`config.mk`:
```
export PLATFORM = asap7
export DESIGN_NAME = spi_fifo_bridge
export DESIGN_NICKNAME = d
export VERILOG_FILES = /design/src/rtl/spi_fifo_pkg.sv /design/src/rtl/spi_byte_fifo.sv /design/src/rtl/spi_fifo_bridge.sv
export SDC_FILE = /design/constraint.sdc
export NUM_CORES = 1
export LEC_CHECK = 0
export BUFFER_PORTS_ARGS = -buffer_cell BUFx2_ASAP7_75t_R
export CAP_MARGIN = 10
export CORE_MARGIN = 1
export CORE_UTILIZATION = 55
export CORNER = BC
export CTS_CLUSTER_DIAMETER = 10
export DETAILED_ROUTE_END_ITERATION = 16
export GPL_TIMING_DRIVEN = 1
export PLACE_DENSITY = 0.74
export SLEW_MARGIN = 30
export SYNTH_ARGS = -nofsm -noshare
export SYNTH_HDL_FRONTEND = slang
export SYNTH_HIERARCHICAL = 1
export SYNTH_MINIMUM_KEEP_SIZE = 0
export SYNTH_SLANG_ARGS = --single-unit
```
`constraint.sdc`:
```
# times in ps, capacitances in fF
create_clock -name sysclk -period 350 [get_ports sysclk]
set_clock_uncertainty 20 [all_clocks]
set_input_delay 0 -clock sysclk [delete_from_list [all_inputs] [get_ports sysclk]]
set_output_delay 0 -clock sysclk [all_outputs]
set_load 2 [all_outputs]
```
`src/rtl/spi_fifo_pkg.sv`:
```
// Shared types for the SPI FIFO bridge: byte width and the TX/RX handshake state encodings.
package spi_fifo_pkg;
  localparam int BYTE_W = 8;

  typedef enum logic [1:0] {
    TX_IDLE  = 2'd0,
    TX_LOAD  = 2'd1,
    TX_GUARD = 2'd2
  } tx_state_t;

  typedef enum logic [1:0] {
    RX_IDLE  = 2'd0,
    RX_ACK   = 2'd1,
    RX_GUARD = 2'd2
  } rx_state_t;
endpackage

```
`src/rtl/spi_byte_fifo.sv`:
```
// Circular byte FIFO with first-word-fall-through output and registered full/empty/count.
module spi_byte_fifo
  import spi_fifo_pkg::*;
#(
  parameter  int DEPTH = 16,
  localparam int CW    = $clog2(DEPTH) + 1
) (
  input  logic              sysclk,
  input  logic              nreset,
  input  logic              push,
  input  logic              pop,
  input  logic              flush,
  input  logic [BYTE_W-1:0] din,
  output logic [BYTE_W-1:0] dout,
  output logic              full,
  output logic              empty,
  output logic [CW-1:0]     count
);
  localparam int AW = CW - 1;

  logic [BYTE_W-1:0] mem [DEPTH];
  logic [AW-1:0]     wr_ptr;
  logic [AW-1:0]     rd_ptr;
  logic              do_push;
  logic              do_pop;
  logic [CW-1:0]     count_nxt;

  assign do_push = push && !full;
  assign do_pop  = pop && !empty;

  always_comb begin
    count_nxt = count;
    if (flush)
      count_nxt = '0;
    else if (do_push && !do_pop)
      count_nxt = count + 1'b1;
    else if (do_pop && !do_push)
      count_nxt = count - 1'b1;
  end

  always_ff @(posedge sysclk or negedge nreset) begin
    if (!nreset) begin
      wr_ptr <= '0;
      rd_ptr <= '0;
      count  <= '0;
      full   <= 1'b0;
      empty  <= 1'b1;
    end else begin
      if (flush) begin
        wr_ptr <= '0;
        rd_ptr <= '0;
      end else begin
        if (do_push) wr_ptr <= wr_ptr + 1'b1;
        if (do_pop)  rd_ptr <= rd_ptr + 1'b1;
      end
      count <= count_nxt;
      full  <= (count_nxt == CW'(DEPTH));
      empty <= (count_nxt == '0);
    end
  end

  // Storage carries data only, so it is left out of reset.
  always_ff @(posedge sysclk) begin
    if (do_push && !flush) mem[wr_ptr] <= din;
  end

  assign dout = mem[rd_ptr];
endmodule

```
`src/rtl/spi_fifo_bridge.sv`:
```
// TX/RX byte FIFOs between the host registers and the spi_master single-byte handshake.
module spi_fifo_bridge
  import spi_fifo_pkg::*;
#(
  parameter  int DEPTH = 16,
  localparam int CW    = $clog2(DEPTH) + 1
) (
  input  logic              sysclk,
  input  logic              nreset,
  input  logic [BYTE_W-1:0] host_wdata,
  input  logic              host_we,
  input  logic              host_re,
  output logic [BYTE_W-1:0] host_rdata,
  input  logic              flush,
  input  logic              clear_flags,
  output logic              tx_full,
  output logic              tx_empty,
  output logic              rx_full,
  output logic              rx_empty,
  output logic [CW-1:0]     tx_count,
  output logic [CW-1:0]     rx_count,
  output logic              tx_ovf,
  output logic              rx_udf,
  output logic [BYTE_W-1:0] tx_data_reg,
  output logic              tx_reg_we,
  input  logic              tx_reg_empty,
  input  logic [BYTE_W-1:0] rx_data_reg,
  input  logic              rx_data_ready,
  output logic              rx_reg_re
);
  logic              tx_pop;
  logic              rx_push;
  logic [BYTE_W-1:0] tx_dout;
  logic [BYTE_W-1:0] rx_dout;
  logic [BYTE_W-1:0] rdata_last;
  tx_state_t         tx_state, tx_state_nxt;
  rx_state_t         rx_state, rx_state_nxt;

  spi_byte_fifo #(.DEPTH(DEPTH)) u_tx_fifo (
    .sysclk(sysclk), .nreset(nreset), .push(host_we), .pop(tx_pop), .flush(flush),
    .din(host_wdata), .dout(tx_dout), .full(tx_full), .empty(tx_empty), .count(tx_count)
  );

  spi_byte_fifo #(.DEPTH(DEPTH)) u_rx_fifo (
    .sysclk(sysclk), .nreset(nreset), .push(rx_push), .pop(host_re), .flush(flush),
    .din(rx_data_reg), .dout(rx_dout), .full(rx_full), .empty(rx_empty), .count(rx_count)
  );

  // A flush wins over a handshake transfer, so the byte is neither lost nor sent.
  always_comb begin
    tx_state_nxt = tx_state;
    tx_pop       = 1'b0;
    unique case (tx_state)
      TX_IDLE: begin
        if (tx_reg_empty && !tx_empty && !flush) begin
          tx_state_nxt = TX_LOAD;
          tx_pop       = 1'b1;
        end
      end
      TX_LOAD:  tx_state_nxt = TX_GUARD;
      TX_GUARD: tx_state_nxt = TX_IDLE;
      default:  tx_state_nxt = TX_IDLE;
    endcase
  end

  always_comb begin
    rx_state_nxt = rx_state;
    rx_push      = 1'b0;
    unique case (rx_state)
      RX_IDLE: begin
        if (rx_data_ready && !rx_full && !flush) begin
          rx_state_nxt = RX_ACK;
          rx_push      = 1'b1;
        end
      end
      RX_ACK:   rx_state_nxt = RX_GUARD;
      RX_GUARD: rx_state_nxt = RX_IDLE;
      default:  rx_state_nxt = RX_IDLE;
    endcase
  end

  always_ff @(posedge sysclk or negedge nreset) begin
    if (!nreset) begin
      tx_state    <= TX_IDLE;
      rx_state    <= RX_IDLE;
      tx_reg_we   <= 1'b0;
      rx_reg_re   <= 1'b0;
      tx_data_reg <= '0;
      tx_ovf      <= 1'b0;
      rx_udf      <= 1'b0;
      rdata_last  <= '0;
    end else begin
      tx_state  <= tx_state_nxt;
      rx_state  <= rx_state_nxt;
      tx_reg_we <= tx_pop;
      rx_reg_re <= rx_push;
      if (tx_pop) tx_data_reg <= tx_dout;
      if (clear_flags)             tx_ovf <= 1'b0;
      else if (host_we && tx_full) tx_ovf <= 1'b1;
      if (clear_flags)              rx_udf <= 1'b0;
      else if (host_re && rx_empty) rx_udf <= 1'b1;
      if (!rx_empty) rdata_last <= rx_dout;
    end
  end

  // Once the RX FIFO runs dry the last head seen by the host stays on the bus.
  assign host_rdata = rx_empty ? rdata_last : rx_dout;
endmodule

```
==> summary.json, run 1 <==
{
  "numClockSinks": 310,
  "period_minus_slack_ps": 342,
  "number_of_hold_violations_in_the_final_report": 0,
  "buffer_ports.inserted": 57,
  "vias": 15200,
  "m3RoutedLength_mm": 2.05,
  "via_count_of_the_first_global_routing_pass": 13500,
  "endpoint_kind": "output pin",
  "postSynthCellCount": 1693,
  "ios": 58,
  "placement_row_count": 73,
  "area_taken_by_flip_flops_and_latches_um2": 95.1,
  "flow.area_growth_from_synthesis_pct": 10.5,
  "design.final.nets": 1923,
  "rr_startpoint": "u_rx_fifo/full",
  "globalRouteTotalUtil_pct": 11.1,
  "cts_made_buffers": 37,
  "maxCapViolations": 0,
  "average_cell_area_after_synthesis_um2": 0.128,
  "grt.overflow.total": 0,
  "status": "completed",
  "max_clock_freq_mhz": 2930,
  "synthesis.yosys.warnings": 34,
  "area_of_combinational_cells_with_multiple_inputs_um2": 103,
  "r2r_cells": 10,
  "post_synth_num_cell_types": 35,
  "cts_tree": "built",
  "layout_commonest_cell": "DFFHQNx1_ASAP7_75t_R",
  "critical_path_required_ps": 330,
  "wl_m4_um": 510,
  "r2r_end": "u_rx_fifo/mem[7][3]",
  "r2r_setup_slack_ps": 26,
  "cp_data_arrival_time_ps": 322,
  "dp_hpwl_mm": 2.69,
  "wire_length_of_the_first_global_routing_pass_mm": 6.89,
  "fillers": 1987,
  "largestRegisters": "u_rx_fifo/mem (128), u_tx_fifo/mem (128)",
  "cellLeakagePower_nw": 153,
  "totalWireLength_mm": 4.47,
  "share_of_cells_above_drive_strength_1_pct": 33.7,
  "htreeDepth": 2,
  "clk_pin_slew_ps": 12,
  "most-common-layout-cells": "DFFHQNx1_ASAP7_75t_R, NAND2x1_ASAP7_75t_R, BUFx2_ASAP7_75t_R, AO21x1_ASAP7_75t_R, INVx1_ASAP7_75t_R",
  "core_um2": 391,
  "final.period_utilization_pct": 97.7,
  "worst_slew_pin_slew_ps": 223,
  "timing.critical_path.fanout_max": 61,
  "wl_m2_mm": 1.82,
  "power.density_nw_per_um2": 15600,
  "path_class": "register to output pin",
  "clockRootBuffer": "BUFx4_ASAP7_75t_R",
  "post-route-cell-area_um2": 240,
  "antenna_violating_nets_post_route": 0,
  "cts_max_path_buffers": 3,
  "drt_pre_antenna_iters": 4,
  "finalMaxSlewViolations": 0,
  "dr_drc_count": 0,
  "tns_ps": 0,
  "start_util_pct": 55.7,
  "maximum_number_of_pins_on_one_net_before_global_route_repair": 123,
  "place.gp.congestion": 0.568,
  "part_of_the_yosys_area_used_for_sequential_elements_pct": 43.7,
  "fp.dieH_um": 21.9,
  "die-area_um2": 479,
  "vdd.ir_drop.worst_mv": 4.91,
  "die_width_um": 21.9,
  "synth.cell_area_um2": 218,
  "setup_viol": 0,
  "min-delay-path-class": "input port to async pin",
  "max-slew-margin-rel_pct": 30.2,
  "design_power_total_mw": 3.74,
  "placedInstanceArea_um2": 218,
  "clk-insertion-delay-late_ps": 74,
  "worst_setup_path_start_kind": "register",
  "drt_iter0_markers": 411,
  "n_antenna_cell": 0,
  "post_detailed_route_wirelength_per_cell_um": 2.16,
  "avgViaCountPerCell": 7.33,
  "ys_seq_elements": 310
}
## cells by family (layout without fill, tap and decap cells)
family                 count (synthesis)  in the layout  synth area share (%)
AO/OA/AOI/OAI                        485            485                  22.4
other                                  3             54                0.0603
XOR/XNOR                              16             16                  1.18
buffers and inverters                302            481                  8.89
AND/OR/NAND/NOR                      577            577                  23.7
flip-flops                           310            310                  43.7
## critical path, cell delays in order, from the launching register on
cell and delay [ps]:
DFFASRHQNx1_ASAP7_75t_R 55, BUFx24_ASAP7_75t_R 28, NAND2x1_ASAP7_75t_R 11, OA211x2_ASAP7_75t_R 29
OR3x1_ASAP7_75t_R 23, OA21x2_ASAP7_75t_R 14, AO21x1_ASAP7_75t_R 16, NAND2x1_ASAP7_75t_R 11
OAI21x1_ASAP7_75t_R 13, BUFx2_ASAP7_75t_R 19
## metrics by stage
stage               utilization, %  setup slack, ps  hold slack (ps)  std cells
CTS                           61.3             4.66           0.0409       2064
floorplan                        -             56.4            -45.8       1744
finish                        61.5             8.12             2.24       2069
global placement              55.9             45.7            -12.2       1832
detailed placement            55.9             43.0            -12.0       1832
global route                  61.5           -0.598             1.16       2069
## per-layer routing
layer	global-route usage [%]	share of wire, %	vias up
M4	2.67	11	94
M3	21.2	46	918
M5	1.85	1.7	4
M6	0	0.18	0
M2	28.7	41	8235
M1	-	-	5915
M7	0	0	-
## report_power, final
group          switching (mW)  internal [mW]  leakage, nW
logic                   0.450          0.540          106
registers               0.124           1.54         39.6
clock network           0.479          0.607         7.32
total                    1.05           2.69          153
## synth_stat cells (all sizes together)
| cell type | n | share of area [%] |
|---|---|---|
| DFFHQN | 256 | 34 |
| NAND2 | 241 | 9.7 |
| AO21 | 206 | 8.3 |
| INV | 172 | 3.5 |
| NOR2 | 158 | 6.4 |
| OA21 | 133 | 6.2 |
| BUF | 130 | 5.4 |
| OA211 | 114 | 6.1 |
| OR3 | 55 | 2.2 |
| DFFASRHQN | 54 | 9.4 |
| AND2 | 43 | 1.7 |
| AND3 | 39 | 1.6 |
| OAI21 | 24 | 1.3 |
| XNOR2 | 16 | 1.2 |
| OR2 | 13 | 0.52 |
| AND4 | 7 | 0.33 |
| AND5 | 6 | 0.32 |
| OR4 | 6 | 0.29 |
| OR5 | 5 | 0.27 |
| AOI21 | 4 | 0.21 |
| NOR3 | 4 | 0.42 |
| TIEHI | 3 | 0.060 |
| AO22 | 2 | 0.12 |
| AO221 | 1 | 0.067 |
| AO32 | 1 | 0.054 |
## how the worst max path moves through the flow
stage / startpoint / end
finish: u_rx_fifo/rd_ptr[0] / host_rdata[1]
global route: u_rx_fifo/rd_ptr[0] / host_rdata[5]
CTS: u_rx_fifo/rd_ptr[0] / host_rdata[0]
detailed placement: u_rx_fifo/full / u_rx_fifo/mem[7][1]
global placement: u_rx_fifo/full / u_rx_fifo/mem[7][5]
floorplan: u_rx_fifo/full / u_rx_fifo/mem[7][6]
## cell type report
class	instances	share of cell area, %
timing repair buffer	246	7.93
sequential	310	39.6
inverter	172	3.22
clock buffer	60	3.61
tap	146	1.77
tie	54	0.983
multi-input combinational	1078	42.8
clock inverter	3	0.0849
## timing repair
| item | CTS | global route |
|---|---|---|
| gates resized for setup | 0 | 3 |
| hold endpoints to repair | 354 | 5 |
| hold buffers | 169 | 1 |
| endpoints found under the setup margin | 0 | 8 |
| setup buffers | 0 | 2 |
No activity file was read; power rests on OpenSTA's default activity.
==> run 2: changes to the inputs <==
--- a/config.mk
+++ b/config.mk
@@ -17,6 +17,4 @@
 export SLEW_MARGIN = 30
 export SYNTH_ARGS = -nofsm -noshare
 export SYNTH_HDL_FRONTEND = slang
-export SYNTH_HIERARCHICAL = 1
-export SYNTH_MINIMUM_KEEP_SIZE = 0
 export SYNTH_SLANG_ARGS = --single-unit
==> constraint.sdc (replaced) <==
# times in ps, capacitances in fF
create_clock -name sysclk -period 413 [get_ports sysclk]
set_clock_uncertainty 20 [all_clocks]
set_input_delay 0 -clock sysclk [delete_from_list [all_inputs] [get_ports sysclk]]
set_output_delay 0 -clock sysclk [all_outputs]
set_load 2 [all_outputs]
==> run 2 against run 1 <==
Net effect: sequential power is 15% lower; synthesized area down 0.59%; worst setup slack gained 22 ps; utilization fell by 0.48 points; register-to-register slack gained 55 ps; global-route usage up 0.29 points; critical endpoint is now host_rdata[5]; total power fell by 16%; critical path type unchanged; sequential share of layout area is 0.42 points higher.
==> summary.json, run 2 <==
{
  "n_antenna_cell": 0,
  "most-common-layout-cells": "NAND2x1_ASAP7_75t_R, DFFHQNx1_ASAP7_75t_R, BUFx2_ASAP7_75t_R, OA21x2_ASAP7_75t_R, INVx1_ASAP7_75t_R",
  "grt.m4_usage_pct": 2.19,
  "max_clock_freq_mhz": 2610,
  "tns_ps": 0,
  "worst_setup_path_start_kind": "register",
  "cts_made_buffers": 38,
  "worst_slew_pin_slew_ps": 291,
  "layout_commonest_cell": "NAND2x1_ASAP7_75t_R",
  "maximum_number_of_pins_on_one_net_before_global_route_repair": 114,
  "drt_iter0_markers": 292,
  "synth_top_area_share_pct": 34.5,
  "place.gp.congestion": 0.558,
  "placement_row_count": 73,
  "die-area_um2": 476,
  "max-slew-margin-rel_pct": 9.15,
  "drt_pre_antenna_iters": 4,
  "avgViaCountPerCell": 7.44,
  "power.density_nw_per_um2": 13300,
  "numClockSinks": 310,
  "post_cts_resized": 0,
  "design.final.nets": 1871,
  "die_width_um": 21.8,
  "totalWireLength_mm": 4.49,
  "timing.critical_path.cells": "BUFx3 -> INVx1 -> OA211x2 -> OR3x1 -> AO32x1 -> OR2x2 -> BUFx2",
  "fp.dieH_um": 21.8,
  "grt.overflow.total": 0,
  "cts_max_path_buffers": 3,
  "min-delay-path-class": "input port to register",
  "power_frac_comb_pct": 25.1,
  "swShare_pct": 27.9,
  "crit_path_max_incr_delay_ps": 70,
  "flow.area_growth_from_synthesis_pct": 9.97,
  "use_m2_pct": 25.9,
  "share_clk_of_total_power_pct": 30.1,
  "htreeDepth": 2,
  "ios": 58,
  "path_class": "register to output pin",
  "synth.cell_area_um2": 216,
  "cellLeakagePower_nw": 153,
  "postSynthCellCount": 1660,
  "clockRootBuffer": "BUFx4_ASAP7_75t_R",
  "dominantRegCellSynth": "DFFHQNx1_ASAP7_75t_R",
  "antenna_violating_nets_post_route": 0,
  "final.period_utilization_pct": 92.6,
  "average_cell_area_after_synthesis_um2": 0.130,
  "grt_util_m3_pct": 24.7,
  "dp_hpwl_mm": 2.69,
  "rsz0062_at_grt": "false",
  "setup_viol": 0,
  "cp_data_arrival_time_ps": 362,
  "whs_ps": 2.79,
  "share_of_cells_above_drive_strength_1_pct": 36.6,
  "clk_pin_slew_ps": 12,
  "area_taken_by_flip_flops_and_latches_um2": 95.1,
  "core_um2": 390,
  "largestRegisters": "u_rx_fifo.mem (128), u_tx_fifo.mem (128)",
  "cts_setup_buffers": 0,
  "dr_drc_count": 0,
  "number_of_hold_violations_in_the_final_report": 0,
  "fillers": 1963,
  "part_of_the_yosys_area_used_for_sequential_elements_pct": 44.0,
  "status": "completed",
  "power.internal_mw": 2.28,
  "period_minus_slack_ps": 382,
  "netSwitchingPower_mw": 0.883,
  "endpoint_kind": "output pin",
  "proportion_of_synthesized_flip_flops_having_asynchronous_set_or_reset_pct": 17.4,
  "cts_tree": "built",
  "vias": 15000,
  "top_count_cell_post_synth": "NAND2x1_ASAP7_75t_R",
  "area_of_combinational_cells_with_multiple_inputs_um2": 103,
  "finalMaxSlewViolations": 0,
  "globalRouteTotalUtil_pct": 11.4,
  "vdd.ir_drop.worst_mv": 4.23,
  "yosysTopAreaCell": "DFFHQNx1_ASAP7_75t_R",
  "synthesis.yosys.warnings": 1,
  "via_count_of_the_first_global_routing_pass": 13800,
  "clk-insertion-delay-late_ps": 74,
  "global_route.peak_usage_layer": "M2",
  "wire_length_of_the_first_global_routing_pass_mm": 7.07,
  "maxCapViolations": 0,
  "synth_common_cells": "NAND2x1_ASAP7_75t_R, DFFHQNx1_ASAP7_75t_R, OA21x2_ASAP7_75t_R, INVx1_ASAP7_75t_R, AO21x1_ASAP7_75t_R",
  "netlist_top_cells_area": "DFFHQNx1_ASAP7_75t_R, NAND2x1_ASAP7_75t_R, DFFASRHQNx1_ASAP7_75t_R",
  "critPathSlowestCell": "INVx1_ASAP7_75t_R",
  "ys_seq_elements": 310,
  "timing.critical_path.fanout_max": 35,
  "start_util_pct": 55.5,
  "post_synth_num_cell_types": 44,
  "critical_path_required_ps": 393,
  "post_detailed_route_wirelength_per_cell_um": 2.22,
  "buffer_ports.inserted": 57,
  "sequentialPowerShare_pct": 44.8
}
run 2: changes by cell type after synthesis, sizes merged, moves of 8 or more:
cell   before  now
OA21      133  187
NOR2      158  102
AO32        1   13
AND3       39   21
NAND2     241  287
AO21      206  137
OAI21      24   16
run 2: critical path, delay by kind of cell, from the launching register on:
family | cells | cell delay (ps)
and+or+nand+nor | 2 | 39
DFF | 1 | 39
AOI/OAI and AO/OA | 2 | 78
buffers and inverters | 3 | 118
run 2: path summary, 6_finish.rpt:
check | from | end | slack [ps] | cells after the start
min in group asynchronous | nreset | u_rx_fifo.count[2] | 4 | 6
min reg2reg | u_tx_fifo.mem[10][0] | u_tx_fifo.mem[10][0] | 25 | 2
min | host_wdata[7] | u_tx_fifo.mem[1][7] | 3 | 7
max | u_rx_fifo.rd_ptr[1] | host_rdata[5] | 31 | 7
max in group asynchronous | nreset | u_tx_fifo.empty | 295 | 6
max reg2reg | u_tx_fifo.rd_ptr[0] | tx_data_reg[2] | 81 | 5
run 2: timing repair:
action,in CTS,in global routing
endpoints found under the hold margin,354,0
setup endpoints to repair,0,0
hold buffers,161,0
run 2: logic make-up after synthesis:
group                  count (synthesis)  synth area share, %
buffers and inverters                297                 8.51
AND/OR/NAND/NOR                      560                 23.5
AO/OA/AOI/OAI                        476                 22.8
XOR/XNOR                              16                 1.19
flip-flops                           310                 44.0
other                                  1               0.0202
run 2: stage by stage:
stage / total power [mW] / setup slack [ps] / area (um^2) / cells / utilization [%]
floorplan: 2.07 / 175 / 219 / 1713 / -
global placement: 2.20 / 126 / 217 / 1792 / 55.6
detailed placement: 2.20 / 118 / 217 / 1792 / 55.6
CTS: 3.17 / 39.9 / 238 / 2021 / 61.0
global route: 3.25 / 20.7 / 238 / 2021 / 61.0
finish: 3.16 / 30.6 / 238 / 2021 / 61.0
run 2: routing by layer:
| layer | wire (um) | share of wire [%] |
|---|---|---|
| M2 | 1670 | 37 |
| M7 | 0 | 0 |
| M5 | 97 | 2.2 |
| M3 | 2310 | 51 |
| M4 | 411 | 9.2 |
| M6 | 0 | 0 |
run 2: layout make-up:
class                      count  area share (%)
sequential                   310            40.0
tie                           54           0.993
clock inverter                 4           0.123
tap                          146            1.79
multi-input combinational   1052            43.2
timing repair buffer         225            6.99
clock buffer                  64            3.82
inverter                     166            3.11
run 2: power by group through the flow:
stage / clock network, mW / logic (mW) / registers (mW)
global route: 0.998 / 0.826 / 1.42
finish: 0.953 / 0.793 / 1.42
floorplan: 0 / 0.645 / 1.43
CTS: 0.959 / 0.789 / 1.42
detailed placement: 0 / 0.749 / 1.45
global placement: 0 / 0.747 / 1.45
==> run 3: changes to the inputs <==
--- a/config.mk
+++ b/config.mk
@@ -7,13 +7,15 @@
 export LEC_CHECK = 0
 export BUFFER_PORTS_ARGS = -buffer_cell BUFx2_ASAP7_75t_R
 export CAP_MARGIN = 10
+export CELL_PAD_IN_SITES_DETAIL_PLACEMENT = 1
+export CELL_PAD_IN_SITES_GLOBAL_PLACEMENT = 2
 export CORE_MARGIN = 1
-export CORE_UTILIZATION = 55
+export CORE_UTILIZATION = 45
 export CORNER = BC
 export CTS_CLUSTER_DIAMETER = 10
 export DETAILED_ROUTE_END_ITERATION = 16
 export GPL_TIMING_DRIVEN = 1
-export PLACE_DENSITY = 0.74
+export PLACE_DENSITY_LB_ADDON = 0.1
 export SLEW_MARGIN = 30
 export SYNTH_ARGS = -nofsm -noshare
 export SYNTH_HDL_FRONTEND = slang
==> run 3 against run 2 <==
Net effect: combinational power increased by 0.8%; register-to-register slack improved by 45 ps; via count decreased by 4.2%; critical endpoint is now host_rdata[7]; first-iteration DRC count increased by 3.4%; worst setup slack improved by 20 ps; clock-buffer cell count decreased by 36; critical path depth decreased by 1; sequential share of layout area increased by 0.43 points; worst hold slack got worse by 1.7 ps; design area decreased by 1.1%; critical path type unchanged; largest power group unchanged; die area increased by 20%.
==> summary.json, run 3 (same netlist as run 2, synthesis figures left out) <==
{
  "status": "completed",
  "globalRouteTotalUtil_pct": 9.92,
  "fillers": 3136,
  "global_route.peak_usage_layer": "M2",
  "design.final.nets": 1837,
  "start_util_pct": 45.8,
  "share_of_cells_above_drive_strength_1_pct": 35.0,
  "post_detailed_route_wirelength_per_cell_um": 2.39,
  "most-common-layout-cells": "NAND2x1_ASAP7_75t_R, DFFHQNx1_ASAP7_75t_R, BUFx2_ASAP7_75t_R, OA21x2_ASAP7_75t_R, INVx1_ASAP7_75t_R",
  "final.period_utilization_pct": 87.7,
  "drt_iter0_markers": 302,
  "area_taken_by_flip_flops_and_latches_um2": 95.1,
  "vdd.ir_drop.worst_mv": 6.78,
  "endpoint_kind": "output pin",
  "timing.critical_path.fanout_max": 99,
  "finalMaxSlewViolations": 0,
  "place.gp.congestion": 0.526,
  "layout_commonest_cell": "NAND2x1_ASAP7_75t_R",
  "clk-insertion-delay-late_ps": 69,
  "use_m2_pct": 22.8,
  "grt_util_m3_pct": 22.3,
  "cellLeakagePower_nw": 152,
  "buffer_ports.inserted": 57,
  "period_minus_slack_ps": 362,
  "numClockSinks": 310,
  "cp_data_arrival_time_ps": 342,
  "r2r_cells": 7,
  "placement_row_count": 80,
  "fp.dieH_um": 23.9,
  "htreeDepth": 1,
  "via_count_of_the_first_global_routing_pass": 13600,
  "largestRegisters": "u_rx_fifo.mem (128), u_tx_fifo.mem (128)",
  "cts_setup_buffers": 0,
  "totalWireLength_mm": 4.74,
  "timing.critical_path.depth": 6,
  "design_power_total_mw": 3.07,
  "worst_setup_path_start_kind": "register",
  "grt.m4_usage_pct": 1.46,
  "crit_path_max_incr_delay_ps": 58,
  "clockRootBuffer": "BUFx8_ASAP7_75t_R",
  "cts_tree": "built",
  "antenna_violating_nets_post_route": 0,
  "critPathSlowestCell": "OA211x2_ASAP7_75t_R",
  "cts_max_path_buffers": 3,
  "utilization_pct": 49.8,
  "finalWorstSetupSlack_ps": 50.9,
  "setup_viol": 0,
  "cts_made_buffers": 19,
  "core_um2": 472,
  "clk_pin_slew_ps": 13,
  "kind_of_cell_adding_the_most_delay_to_the_critical_path": "compound AO/OA/AOI/OAI gates",
  "min-delay-path-class": "input port to async pin",
  "path_class": "register to output pin",
  "rsz0062_at_grt": "false",
  "drt_pre_antenna_iters": 4,
  "die-area_um2": 572,
  "vias": 14400,
  "die_width_um": 23.9,
  "maximum_number_of_pins_on_one_net_before_global_route_repair": 100,
  "number_of_hold_violations_in_the_final_report": 0,
  "timing.critical_path.cells": "BUFx6f -> OA211x2 -> OR3x1 -> AO32x1 -> OR2x2 -> BUFx2",
  "critical_path.n_buffers_inverters": 2,
  "critical_path_required_ps": 393,
  "maxCapViolations": 0,
  "avgViaCountPerCell": 7.25,
  "area_of_combinational_cells_with_multiple_inputs_um2": 103,
  "grt.overflow.total": 0,
  "max_clock_freq_mhz": 2760,
  "dr_drc_count": 0,
  "wire_length_of_the_first_global_routing_pass_mm": 7.24,
  "n_antenna_cell": 0,
  "flow.area_growth_from_synthesis_pct": 8.81,
  "tns_ps": 0,
  "post_cts_resized": 0,
  "dp_slack_ps": 143,
  "dp_hpwl_mm": 2.90,
  "r2r_setup_slack_ps": 126,
  "ios": 58,
  "worst_slew_pin_slew_ps": 220,
  "power.density_nw_per_um2": 13100,
  "max-slew-margin-rel_pct": 31.2
}
[run 3: cell count changes in the layout (fill, tap and decap cells not counted)]
cell / delta
BUFx3_ASAP7_75t_R: +1
INVx1_ASAP7_75t_R: -1
INVx4_ASAP7_75t_R: +1
INVx5_ASAP7_75t_R: -1
INVx3_ASAP7_75t_R: +1
CKINVDCx5p33_ASAP7_75t_R: +1
BUFx12f_ASAP7_75t_R: +1
BUFx4_ASAP7_75t_R: -6
BUFx16f_ASAP7_75t_R: +16
BUFx4f_ASAP7_75t_R: -6
BUFx8_ASAP7_75t_R: -32
BUFx2_ASAP7_75t_R: -25
[run 3: worst paths after layout]
check,startpoint,to
setup reg to reg,u_rx_fifo.full,u_rx_fifo.mem[5][3]
setup / recovery,u_rx_fifo.rd_ptr[0],host_rdata[7]
hold / removal,nreset,u_rx_fifo.count[2]
hold reg to reg,tx_state[1],tx_state[1]
max in group asynchronous,nreset,tx_data_reg[3]
min in group sysclk,host_wdata[5],u_tx_fifo.mem[7][5]
[run 3: what timing repair did]
| action | CTS | global route |
|---|---|---|
| hold endpoints to repair | 354 | 22 |
| hold buffers | 141 | 2 |
| setup endpoints to repair | 0 | 0 |
[run 3: cell type report]
cell class              count  share of cell area, %
repair buffers            210                   6.75
clock inverters             5                  0.266
inverters                 166                   3.14
flip-flops and latches    310                   40.4
clock buffers              28                   2.79
multi-input cells        1052                   43.6
tie cells                  54                   1.00
well taps                 160                   1.98
[run 3: routing by layer]
metal / routed length [um] / vias up
M1: - / 5718
M2: 1970 / 8215
M3: 2460 / 395
M4: 222 / 71
M5: 85 / 2
M6: 0 / 0
M7: 0 / -
[run 3: tightest hold or removal path: stages]
cell	delay, ps
BUFx2_ASAP7_75t_R	10
BUFx2_ASAP7_75t_R	11
BUFx2_ASAP7_75t_R	12
BUFx2_ASAP7_75t_R	12
BUFx2_ASAP7_75t_R	12
BUFx2_ASAP7_75t_R	11
BUFx2_ASAP7_75t_R	11
BUFx2_ASAP7_75t_R	36
[run 3: power by group]
group / leakage (nW) / internal [mW] / total, mW / switching, mW
clock: 6.64 / 0.440 / 0.858 / 0.418
combinational: 106 / 0.434 / 0.799 / 0.365
sequential: 38.9 / 1.31 / 1.41 / 0.106
total: 152 / 2.18 / 3.07 / 0.889
[run 3: per-stage QoR]
step / hold slack, ps / instance area (um^2) / cells
2_1_floorplan: -45.8 / 219 / 1713
3_3_place_gp: -12.0 / 217 / 1807
3_5_place_dp: -11.5 / 217 / 1807
4_1_cts: 0.729 / 235 / 1981
5_1_grt: 0.929 / 235 / 1985
6_report: 1.06 / 235 / 1985
